File: src/rtl/mac_pkg.sv
// Shared types and constants for the multiply-add result path.
// Latency: none (declarations only).
// Backpressure: not applicable.
package mac_pkg;

    typedef enum logic {
        ACCUM = 1'b0,
        EMIT  = 1'b1
    } state_t;

    localparam int Y_W       = 32;
    localparam int DEF_ACC_W = 40;

    localparam logic [Y_W-1:0] SAT_MAX = 32'h7FFF_FFFF;
    localparam logic [Y_W-1:0] SAT_MIN = 32'h8000_0000;

endpackage

File: src/rtl/sat_clamp.sv
// Narrows a wide signed accumulator to 32 bits and flags out-of-range values.
// Latency: purely combinational.
// Backpressure: none; FRAME_ACCUM_SAT_EN selects clamping, otherwise two's-complement wrap.
module sat_clamp
    import mac_pkg::*;
#(
    parameter int ACC_W = DEF_ACC_W
) (
    input  logic [ACC_W-1:0] acc,
    output logic [Y_W-1:0]   y,
    output logic             ovf
);

    // Bits from the 32-bit sign position upward; in range only when all agree.
    logic [ACC_W-Y_W:0] upper;
    assign upper = acc[ACC_W-1:Y_W-1];

    // Range check and narrowing.
    always_comb begin
        ovf = !((&upper) || !(|upper));
        y   = acc[Y_W-1:0];
`ifdef FRAME_ACCUM_SAT_EN
        if (ovf) begin
            y = acc[ACC_W-1] ? SAT_MIN : SAT_MAX;
        end
`endif
    end

endmodule

File: src/rtl/frame_accum.sv
// Sums FRAME_LEN signed results (or a flushed partial frame) and emits one frame sum.
// Latency: out_valid rises the cycle after the last sample is accepted; one bubble per frame.
// Backpressure: in_ready is low throughout EMIT; out_ready low holds EMIT indefinitely.
module frame_accum
    import mac_pkg::*;
#(
    parameter int FRAME_LEN = 8,
    parameter int ACC_W     = DEF_ACC_W,
    parameter int CNT_W     = $clog2(FRAME_LEN + 1)
) (
    input  logic             clk,
    input  logic             rst_n,
    input  logic             in_valid,
    output logic             in_ready,
    input  logic [Y_W-1:0]   in_y,
    input  logic             flush,
    output logic             out_valid,
    input  logic             out_ready,
    output logic [Y_W-1:0]   out_sum,
    output logic [CNT_W-1:0] out_cnt,
    output logic             out_ovf
);

    localparam logic [CNT_W-1:0] FRAME_LEN_C = CNT_W'(FRAME_LEN);

    state_t             state_q;
    state_t             state_d;
    logic [ACC_W-1:0]   acc_q;
    logic [CNT_W-1:0]   cnt_q;
    logic               out_valid_q;
    logic [Y_W-1:0]     out_sum_q;
    logic [CNT_W-1:0]   out_cnt_q;
    logic               out_ovf_q;

    logic               accept;
    logic               load_out;
    logic               clear;
    logic [ACC_W-1:0]   acc_inc;
    logic [CNT_W-1:0]   cnt_inc;
    logic [ACC_W-1:0]   acc_fin;
    logic [CNT_W-1:0]   cnt_fin;
    logic [Y_W-1:0]     sum_narrow;
    logic               sum_ovf;

    assign acc_inc = acc_q + {{(ACC_W-Y_W){in_y[Y_W-1]}}, in_y};
    assign cnt_inc = cnt_q + CNT_W'(1);

    // Frame totals including a sample accepted on the closing cycle.
    assign acc_fin = accept ? acc_inc : acc_q;
    assign cnt_fin = accept ? cnt_inc : cnt_q;

    sat_clamp #(
        .ACC_W (ACC_W)
    ) u_sat_clamp (
        .acc (acc_fin),
        .y   (sum_narrow),
        .ovf (sum_ovf)
    );

    // State register.
    always_ff @(posedge clk or negedge rst_n) begin
        if (!rst_n) begin
            state_q <= ACCUM;
        end else begin
            state_q <= state_d;
        end
    end

    // Next state and handshake controls; in_ready depends on state only.
    always_comb begin
        state_d  = state_q;
        in_ready = 1'b0;
        accept   = 1'b0;
        load_out = 1'b0;
        clear    = 1'b0;
        case (state_q)
            ACCUM: begin
                in_ready = 1'b1;
                accept   = in_valid;
                if ((accept && (cnt_inc == FRAME_LEN_C)) ||
                    (flush && ((cnt_q != '0) || accept))) begin
                    state_d  = EMIT;
                    load_out = 1'b1;
                end
            end
            EMIT: begin
                if (out_ready) begin
                    state_d = ACCUM;
                    clear   = 1'b1;
                end
            end
            default: state_d = ACCUM;
        endcase
    end

    // Accumulator and sample counter; cleared once the frame is handed off.
    always_ff @(posedge clk or negedge rst_n) begin
        if (!rst_n) begin
            acc_q <= '0;
            cnt_q <= '0;
        end else if (clear) begin
            acc_q <= '0;
            cnt_q <= '0;
        end else if (accept) begin
            acc_q <= acc_inc;
            cnt_q <= cnt_inc;
        end
    end

    // Output registers: captured on entry to EMIT, held until the next frame closes.
    always_ff @(posedge clk or negedge rst_n) begin
        if (!rst_n) begin
            out_valid_q <= 1'b0;
            out_sum_q   <= '0;
            out_cnt_q   <= '0;
            out_ovf_q   <= 1'b0;
        end else if (load_out) begin
            out_valid_q <= 1'b1;
            out_sum_q   <= sum_narrow;
            out_cnt_q   <= cnt_fin;
            out_ovf_q   <= sum_ovf;
        end else if (clear) begin
            out_valid_q <= 1'b0;
        end
    end

    assign out_valid = out_valid_q;
    assign out_sum   = out_sum_q;
    assign out_cnt   = out_cnt_q;
    assign out_ovf   = out_ovf_q;

endmodule

File: config.mk
export PLATFORM = ihp-sg13g2
export DESIGN_NAME = frame_accum
export DESIGN_NICKNAME = d
export VERILOG_FILES = /design/src/rtl/mac_pkg.sv /design/src/rtl/sat_clamp.sv /design/src/rtl/frame_accum.sv
export SDC_FILE = /design/constraint.sdc
export NUM_CORES = 1
export LEC_CHECK = 0
export BUFFER_PORTS_ARGS = -buffer_cell sg13g2_buf_4
export CAP_MARGIN = 40
export CELL_PAD_IN_SITES_DETAIL_PLACEMENT = 0
export CELL_PAD_IN_SITES_GLOBAL_PLACEMENT = 1
export CORE_MARGIN = 20
export CORE_UTILIZATION = 47
export DETAILED_ROUTE_END_ITERATION = 6
export PLACE_DENSITY_LB_ADDON = 0.3
export SETUP_SLACK_MARGIN = 0.02
export SYNTH_ARGS = -nofsm -noshare
export SYNTH_HDL_FRONTEND = slang
export SYNTH_SLANG_ARGS = --single-unit
File: constraint.sdc
create_clock -name clk -period 2.62 [get_ports clk]
set_input_delay 0 -clock clk [delete_from_list [all_inputs] [get_ports clk]]
set_output_delay 0 -clock clk [all_outputs]
set_load 0.02 [all_outputs]
==> results of run 1 <==
## layout make-up
class / count / area (sq um)
Sequential cell: 83 / 4070
Timing Repair Buffer: 128 / 1520
Clock buffer: 17 / 749
Multi-Input combinational cell: 622 / 6280
Fill cell: 1359 / 10500
Inverter: 35 / 191
Clock inverter: 13 / 70.8
## repair_timing
item | CTS | global route
setup endpoints to repair | 0 | 1
hold buffers | 3 | 0
setup buffers | 0 | 2
endpoints found under the hold margin | 6 | 0
## stage by stage
stage | std cells | hold slack (ps)
finish | 898 | 28.9
global route | 898 | 42.6
CTS | 896 | 16.9
detailed placement | 863 | 174
global placement | 863 | 171
floorplan | 826 | 82.6
## sequential cells by signal, indices dropped and copies added (netlist names)
register	flops
out_sum	32
out_valid	1
out_ovf	1
acc_q	40
cnt_q	4
out_cnt	4
state_q	1
## cells in the mapped netlist, types with 11 or more instances
library cell | instances | share of area, %
a21o_1 | 15 | 1.7
a21oi_1 | 47 | 3.8
a221oi_1 | 17 | 2.2
a22oi_1 | 16 | 1.5
and2_1 | 23 | 1.8
and3_1 | 17 | 1.9
buf_1 | 60 | 3.9
buf_2 | 17 | 1.4
dfrbpq_1 | 83 | 36
inv_1 | 35 | 1.7
nand2_1 | 77 | 4.9
nand3_1 | 26 | 2.1
nor2_1 | 110 | 7.1
nor3_1 | 24 | 1.9
nor4_1 | 11 | 1.1
o21ai_1 | 87 | 7.0
or2_1 | 13 | 1.0
xnor2_1 | 67 | 8.6
xor2_1 | 19 | 2.4
## worst max path at each step
| stage | slack (ps) | cells past startpoint | end | start |
|---|---|---|---|---|
| final | 240 | 12 | out_ovf | acc_q[0] |
| after floorplan | 640 | 14 | out_ovf | acc_q[0] |
| after global routing | 70 | 12 | out_ovf | acc_q[0] |
| after detailed placement | 220 | 13 | out_ovf | acc_q[0] |
| after CTS | 210 | 13 | out_ovf | acc_q[0] |
| after global placement | 350 | 13 | out_ovf | acc_q[0] |
## cell usage in the layout, fill, tap and decap left out, drive strengths merged, types with 23 or more instances in the layout
cell type / count
a21oi: 50
and2: 23
buf: 142
dfrbpq: 83
inv: 48
nand2: 77
nand3: 26
nor2: 111
nor3: 25
o21ai: 87
xnor2: 67
## worst max-delay path, cell delays in order (launching register included)
cell	delay (ps)
dfrbpq_1	220
a21o_1	150
a221oi_1	230
a21oi_2	130
a221oi_1	200
o21ai_1	130
a221oi_1	330
nor4_1	130
nor4_1	150
xor2_1	140
or4_1	240
nor4_2	100
a221oi_1	90
## logic make-up (layout without fill, tap and decap cells)
logic type	Yosys count	after routing	synth area share, %
AND/OR/NAND/NOR	341	341	26.4
buffers and inverters	121	193	8.39
AO/OA/AOI/OAI	185	185	16.6
multiplexers	10	10	1.61
XOR/XNOR	86	86	11.1
flip-flops	83	83	36.0
## power breakdown
part,total [mW],switching (mW),internal [mW]
combinational,2.49,1.40,1.08
clock,1.36,0.434,0.929
sequential,2.82,0.358,2.46
total,6.67,2.20,4.47
## per-layer routing
layer | track usage (%) | wire, microns | vias to the layer above
Metal2 | 21.0 | 12400 | 2536
Metal5 | 0 | 19 | -
Metal1 | - | - | 2978
Metal3 | 11.9 | 9390 | 167
Metal4 | 0.0928 | 796 | 2
==> flow_summary.toml, run 1 <==
[synth]
syn_area_sq_um = 11300
synth_ff_type = "dfrbpq_1"
synth.distinct_cells = 33
ys_warn_count = 1
postSynthRegisterBits = 83
synthCells = 826
yosysSeqAreaShare_pct = 36.0
synth.avg_cell_area_sq_um = 13.7
synth_fp_nets = 863

[detailed_routing]
via_per_inst = 6.33
vias = 5683
drt_wl_total_microns = 22600
drc = 0
ant_nets = 0
post_drt_wl_per_cell_microns = 25.2
dr.pass1.iters = 5
drt_iter0_drc = 262

[clocking]
htreeDepth = 4
clk-insertion-delay-late_ps = 300
clock_path_buffers = 2
cts_sinks = 83
root_buffer = "buf_8"
post_cts_resized = 0
numCtsBuffers = 17
clkSlewWorstSetupHoldPaths_ps = 30
cts_tree = "built"

[global_route]
grt_pass1_wl_microns = 36000
grtUsageTotal_pct = 7.99
overflow = 0
grt_max_degree = 17
antenna_found_initial = 0
grt_pass1_vias = 5557

[pwr]
power_mw = 6.67
p_leak_nw = 726
peakVddDrop_uv = 21600
power.density_nw_per_um2 = 518

[placed_design]
routabilityCongestion = 0.509
io_buffers = 75
dp_hpwl_microns = 18100
placed_cell_area_sq_um = 12000
pre_cts_ws_ps = 218

[critical_path]
endpoint_kind = "flop"
r2r_end = "out_ovf"
critPathKind = "reg2reg"
crit_fanout = 6
worstSetupStartpointType = "flop"
r2r_setup_slack_ps = 240
required_ps = 2780
rr_worst_depth = 12
timing.rr.start = "acc_q[0]"
cp.arrival_ps = 2540

[layout]
fin_nets = 924
areaGrowthSynthToFinish_pct = 14.0
fin_util_pct = 55.1
stdcell_area_sq_um = 12900
diodes = 0
layout-drive-gt1-share_pct = 11.4

[timing]
setup_viol_count_final = 0
hold_violations = 0
finalCriticalPeriod_ps = 2380
tns_ps = 0
fin_crit_sh_pct = 90.7
worst_pin_slew_ps = 334
fmax_ghz = 0.421
slew-limit-headroom_pct = 86.7
layout_setup_ws_ps = 245
grt_setup_unrepaired = "false"
fin_skew_ps = 7.03
slew_violations = 0
drv_fanout = 1

[floorplanning]
tapCellCount = 0
num_rows = 40
ios = 76
die_x_microns = 195
dieArea_sq_um = 38000
die_y_microns = 195
design.core.area_sq_um = 23400
start_util_pct = 48.3

[worst_hold_path]
hp-start = "in_y[0]"
hp-class = "in2reg"
min_to = "acc_q[0]"
min_path_cells = 4

[job]
drv_cap = 0

[run_status]
violations = "fanout limit"
status = "finished, violations left"
(Power assumes the default switching activity.)
==> run 2: changes to the inputs <==
==> constraint.sdc (replaced) <==
create_clock -name clk -period 2.62 [get_ports clk]
set_input_delay 0.524 -clock clk [delete_from_list [all_inputs] [get_ports clk]]
set_output_delay 0.524 -clock clk [all_outputs]
set_load 0.02 [all_outputs]
==> run 2 against run 1 <==
The run still ends with fanout limit unresolved; clock-buffer cell count did not move; non-clock buffer count rose by 14; power rose by 0.62%; first-iteration DRC count rose by 50%; critical path depth rose by 1; largest cell class unchanged.
==> flow_summary.toml, run 2 (same netlist as run 1, synthesis figures left out) <==
[floorplanning]
design.core.area_sq_um = 23400
die_y_microns = 195
start_util_pct = 48.3
die_x_microns = 195
dieArea_sq_um = 38000
ios = 76
tapCellCount = 0
num_rows = 40

[pwr]
p_leak_nw = 726
peakVddDrop_uv = 7170
power.density_nw_per_um2 = 518

[clocking]
clkSlewWorstSetupHoldPaths_ps = 30
post-cts-setup-buffer-count = 0
postCtsHoldBufs = 0
root_buffer = "buf_8"
cts_tree = "built"
htreeDepth = 4
clk-insertion-delay-late_ps = 300
cts_sinks = 83
clock_path_buffers = 2
post_cts_resized = 0
numCtsBuffers = 17

[detailed_routing]
via_per_inst = 6.32
drc = 0
vias = 5760
drt_wl_total_microns = 22700
drt_iter0_drc = 392
dr.pass1.iters = 5
ant_nets = 0
post_drt_wl_per_cell_microns = 24.9

[timing]
drv_fanout = 1
fin_skew_ps = 6.09
worst_pin_slew_ps = 370
slew_violations = 0
setup_viol_count_final = 0
grt_setup_unrepaired = "false"
fmax_ghz = 0.405
fin_crit_sh_pct = 94.2
hold_violations = 0
finalCriticalPeriod_ps = 2470
slew-limit-headroom_pct = 85.3
tns_ps = 0

[run_status]
status = "finished, violations left"
violations = "fanout limit"

[layout]
fin_nets = 938
fin_util_pct = 55.4
largest_register_ff_count = 40
diodes = 0
areaGrowthSynthToFinish_pct = 14.7
max_flop_register = "acc_q"
layout_common_cells = "nor2_1, o21ai_1, dfrbpq_1"
layout-drive-gt1-share_pct = 11.5
final_common_cell = "nor2_1"

[global_route]
overflow = 0
grt_pass1_wl_microns = 36100
grtUsageTotal_pct = 8.05
grt_pass1_vias = 5657
antenna_found_initial = 0
grt_max_degree = 17

[critical_path]
endpoint_kind = "flop"
cp_slowest_stage_delay_ps = 350
cp.arrival_ps = 2640
critPathSlowestCell = "a221oi_1"
timing.rr.start = "acc_q[0]"
required_ps = 2790
worstSetupStartpointType = "input pin"
critPathLaunch = "in_y[0]"
r2r_setup_slack_ps = 190
r2r_end = "out_ovf"
crit_top_cell = "a221oi_1"
rr_worst_depth = 12
crit_fanout = 6
cp_cell_sequence = "buf_4 -> a21o_1 -> a221oi_1 -> a21oi_2 -> a221oi_1 -> o21ai_1 -> a221oi_1 -> nor4_1 -> nor4_1 -> xor2_1 -> or4_1 -> nor4_2 -> a221oi_1"
critPathKind = "in2reg"
crit_path_end = "out_ovf"

[placed_design]
io_buffers = 75
dp_hpwl_microns = 17900
routabilityCongestion = 0.506

[worst_hold_path]
hp-class = "reg2reg"

[job]
drv_cap = 0
==> run 2: how the worst min path moves through the flow <==
| stage | end | slack (ps) | startpoint | depth (start not counted) |
|---|---|---|---|---|
| finish | out_sum[14] | 280 | out_sum[14] | 2 |
| global route | out_sum[14] | 300 | out_sum[14] | 2 |
| CTS | out_sum[14] | 290 | out_sum[14] | 2 |
| detailed placement | out_sum[15] | 280 | out_sum[15] | 2 |
| global placement | out_sum[14] | 270 | out_sum[14] | 2 |
| floorplan | out_cnt[0] | 320 | out_cnt[0] | 2 |
==> run 2: final cells by class <==
cell class	count	area [sq um]
Clock inverter	13	70.8
Fill cell	1330	10400
Clock buffer	17	749
Inverter	35	191
Sequential cell	83	4070
Multi-Input combinational cell	622	6280
Timing Repair Buffer	142	1600
==> run 2: stage by stage <==
step	hold WS, ps	instance area, sq um	std cells	total power [mW]	worst slack [ps]
floorplan	323	11300	826	4.60	306
CTS	286	13000	912	6.76	208
global placement	274	12100	882	5.29	54.5
detailed placement	278	12100	882	5.36	-117
finish	282	13000	912	6.71	151
global route	300	13000	912	7.13	27.6
==> run 2: critical path, delay by kind of cell <==
kind                      cells  cell delay (ps)
AOI/OAI and AO/OA             7             1230
and+or+nand+nor               4              670
buffers and inverters         1               70
xor gates and xnor gates      1              150
==> run 2: layer usage <==
metal | wire [microns] | global-route usage [%]
Metal5 | 52 | 0
Metal4 | 871 | 0.151
Metal3 | 9560 | 12.2
Metal2 | 12300 | 20.8
==> run 2: power by group <==
group	total (mW)	switching, mW	internal, mW
clock network	1.37	0.439	0.929
logic	2.52	1.41	1.11
registers	2.82	0.360	2.46
total	6.71	2.21	4.50
==> run 3: changes to the inputs <==
--- a/config.mk
+++ b/config.mk
@@ -7,10 +7,8 @@
 export LEC_CHECK = 0
 export BUFFER_PORTS_ARGS = -buffer_cell sg13g2_buf_4
 export CAP_MARGIN = 40
-export CELL_PAD_IN_SITES_DETAIL_PLACEMENT = 0
-export CELL_PAD_IN_SITES_GLOBAL_PLACEMENT = 1
 export CORE_MARGIN = 20
-export CORE_UTILIZATION = 47
+export CORE_UTILIZATION = 54
 export DETAILED_ROUTE_END_ITERATION = 6
 export PLACE_DENSITY_LB_ADDON = 0.3
 export SETUP_SLACK_MARGIN = 0.02
==> constraint.sdc (replaced) <==
create_clock -name clk -period 2.2 [get_ports clk]
set_input_delay 0.44 -clock clk [delete_from_list [all_inputs] [get_ports clk]]
set_output_delay 0.44 -clock clk [all_outputs]
set_load 0.02 [all_outputs]
==> run 3 against run 2 <==
The flow finishes with violations (fanout limit, setup timing); design area increased by 9.7%; sequential power is 19% higher; cell count up 16%; critical endpoint is now out_sum[4]; largest cell class unchanged.
==> flow_summary.toml, run 3 (same netlist as run 1, synthesis figures left out) <==
[pwr]
pwr-share-clk_pct = 19.2
p_sw_mw = 2.80
pwr-share-comb_pct = 41.3
peakVddDrop_uv = 12400
internal_power_mw = 5.66
swShare_pct = 33.1
power.share.sequential_pct = 39.6
power_mw = 8.46
p_leak_nw = 472
power.density_nw_per_um2 = 595

[detailed_routing]
ant_nets = 0
drt_iter0_drc = 503
post_drt_wl_per_cell_microns = 22.9
wl_metal3_microns = 9750
drc = 0
wl_metal4_microns = 1660
drt-metal2-wl_microns = 12900
dr.pass1.iters = 5
vias = 6453
via_per_inst = 6.08
drt_wl_total_microns = 24300

[floorplanning]
num_rows = 37
dieArea_sq_um = 34100
design.core.area_sq_um = 20100
start_util_pct = 56.1
tapCellCount = 0
ios = 76
die_y_microns = 185
die_x_microns = 185

[timing]
slew_violations = 0
fmax_ghz = 0.451
slew-limit-headroom_pct = 88.1
setup_viol_count_final = 1
finalCriticalPeriod_ps = 2220
fin_crit_sh_pct = 101
hold_ws_ps = 283
drv_fanout = 1
worst_pin_slew_ps = 298
hold_violations = 0
grt_setup_unrepaired = "true"
fin_skew_ps = 8.56
layout_setup_ws_ps = -16.6

[clocking]
htreeDepth = 4
numCtsBuffers = 17
clk-insertion-delay-late_ps = 300
cts_tree = "built"
clkSlewWorstSetupHoldPaths_ps = 30
cts_sinks = 83
root_buffer = "buf_8"
postCtsHoldBufs = 0
clock_path_buffers = 2

[layout]
diodes = 0
instances_no_fill = 1062
largest_register_ff_count = 40
final_common_cell = "buf_1"
layout-drive-gt1-share_pct = 14.2
max_flop_register = "acc_q"
final.fill_count = 942
fin_nets = 1088
fin_util_pct = 70.6
layout_common_cells = "buf_1, nor2_1, o21ai_1"
areaGrowthSynthToFinish_pct = 25.9
stdcell_area_sq_um = 14200

[job]
drv_cap = 0

[placed_design]
dp_hpwl_microns = 19000
routabilityCongestion = 0.494
io_buffers = 75
placed_cell_area_sq_um = 12900
placed_cells = 987

[run_status]
violations = "fanout limit, setup timing"
status = "finished, violations left"

[critical_path]
crit_top_cell = "buf_1"
critPathKind = "in2reg"
critPathSlowestCell = "a221oi_1"
required_ps = 2380
cp_cell_sequence = "buf_4 -> a21o_1 -> a221oi_1 -> buf_1 -> a21oi_2 -> buf_2 -> buf_1 -> buf_1 -> buf_1 -> buf_1 -> buf_1 -> buf_1 -> buf_1 -> buf_1 -> buf_1 -> buf_1 -> buf_1 -> buf_1 -> buf_1 -> xnor2_1 -> nor2_1 -> xnor2_1 -> o21ai_1"
crit_fanout = 3
rr_worst_depth = 22
r2r_setup_slack_ps = -10
endpoint_kind = "flop"
worstSetupStartpointType = "input pin"
cp.arrival_ps = 2390
cp_slowest_stage_delay_ps = 170

[global_route]
grt_pass1_vias = 6188
grtUsageTotal_pct = 9.43
grt_max_degree = 17
antenna_found_initial = 0
grt_pass1_wl_microns = 37900
overflow = 0

[worst_hold_path]
min_path_cells = 2
hp-class = "reg2reg"
-- run 3: cell count changes in the layout (fill, tap and decap cells not counted), moves of 3 or more --
cell      previous run  this run
dfrbpq_1            83        74
dfrbpq_2             0         9
a21oi_2              3         9
buf_1               63       191
nor3_1              24        21
a21oi_1             47        41
buf_4               75        79
nor3_2               1         4
nor4_1              11         8
buf_2                3        21
nor4_2               4         7
-- run 3: worst paths after layout --
check,endpoint,start
setup / recovery,out_sum[4],in_y[0]
hold / removal,out_sum[9],out_sum[9]
setup reg to reg,out_sum[4],acc_q[0]
hold reg to reg,out_sum[9],out_sum[9]
max in group asynchronous,out_sum[3],rst_n
min in group asynchronous,out_sum[1],rst_n
-- run 3: through the flow --
| stage | TNS [ps] | setup slack, ps |
|---|---|---|
| global placement | -1980 | -148 |
| finish | -16.6 | -16.6 |
| detailed placement | -4150 | -294 |
| global route | -1840 | -147 |
| CTS | 0 | 21.2 |
| floorplan | 0 | 22.9 |
-- run 3: routing by layer --
layer   up-vias  track usage [%]  part of all wire [%]
Metal3      280             13.7                    40
Metal2     2869             25.2                    53
Metal5        -                0                     0
Metal1     3304                -                     -
Metal4        0            0.240                   6.8
-- run 3: what timing repair did --
action / CTS / global route
gates resized for setup: 0 / 29
setup endpoints to repair: 2 / 30
setup buffers: 3 / 42
pin swaps: 6 / 59
-- run 3: critical path: cells and delay by family --
kind / cells / cell delay, ps
xor gates and xnor gates: 2 / 250
buffers and inverters: 16 / 1150
AOI/OAI and AO/OA: 4 / 460
and+or+nand+nor: 1 / 90
-- run 3: power by group through the flow --
stage          sequential [mW]  combinational, mW  clock [mW]
6_report                  3.35               3.49        1.62
5_1_grt                   3.40               3.85        1.71
4_1_cts                   3.34               3.27        1.65
3_5_place_dp              3.35               3.25           0
3_3_place_gp              3.32               3.13           0
2_1_floorplan             3.23               2.25           0
-- run 3: layout make-up --
cell class | count | area, sq um | area share (%)
sequential | 83 | 4080 | 28.7
inverter | 35 | 191 | 1.34
clock inverter | 13 | 70.8 | 0.498
multi-input combinational | 622 | 6380 | 44.9
timing repair buffer | 292 | 2750 | 19.3
clock buffer | 17 | 749 | 5.27
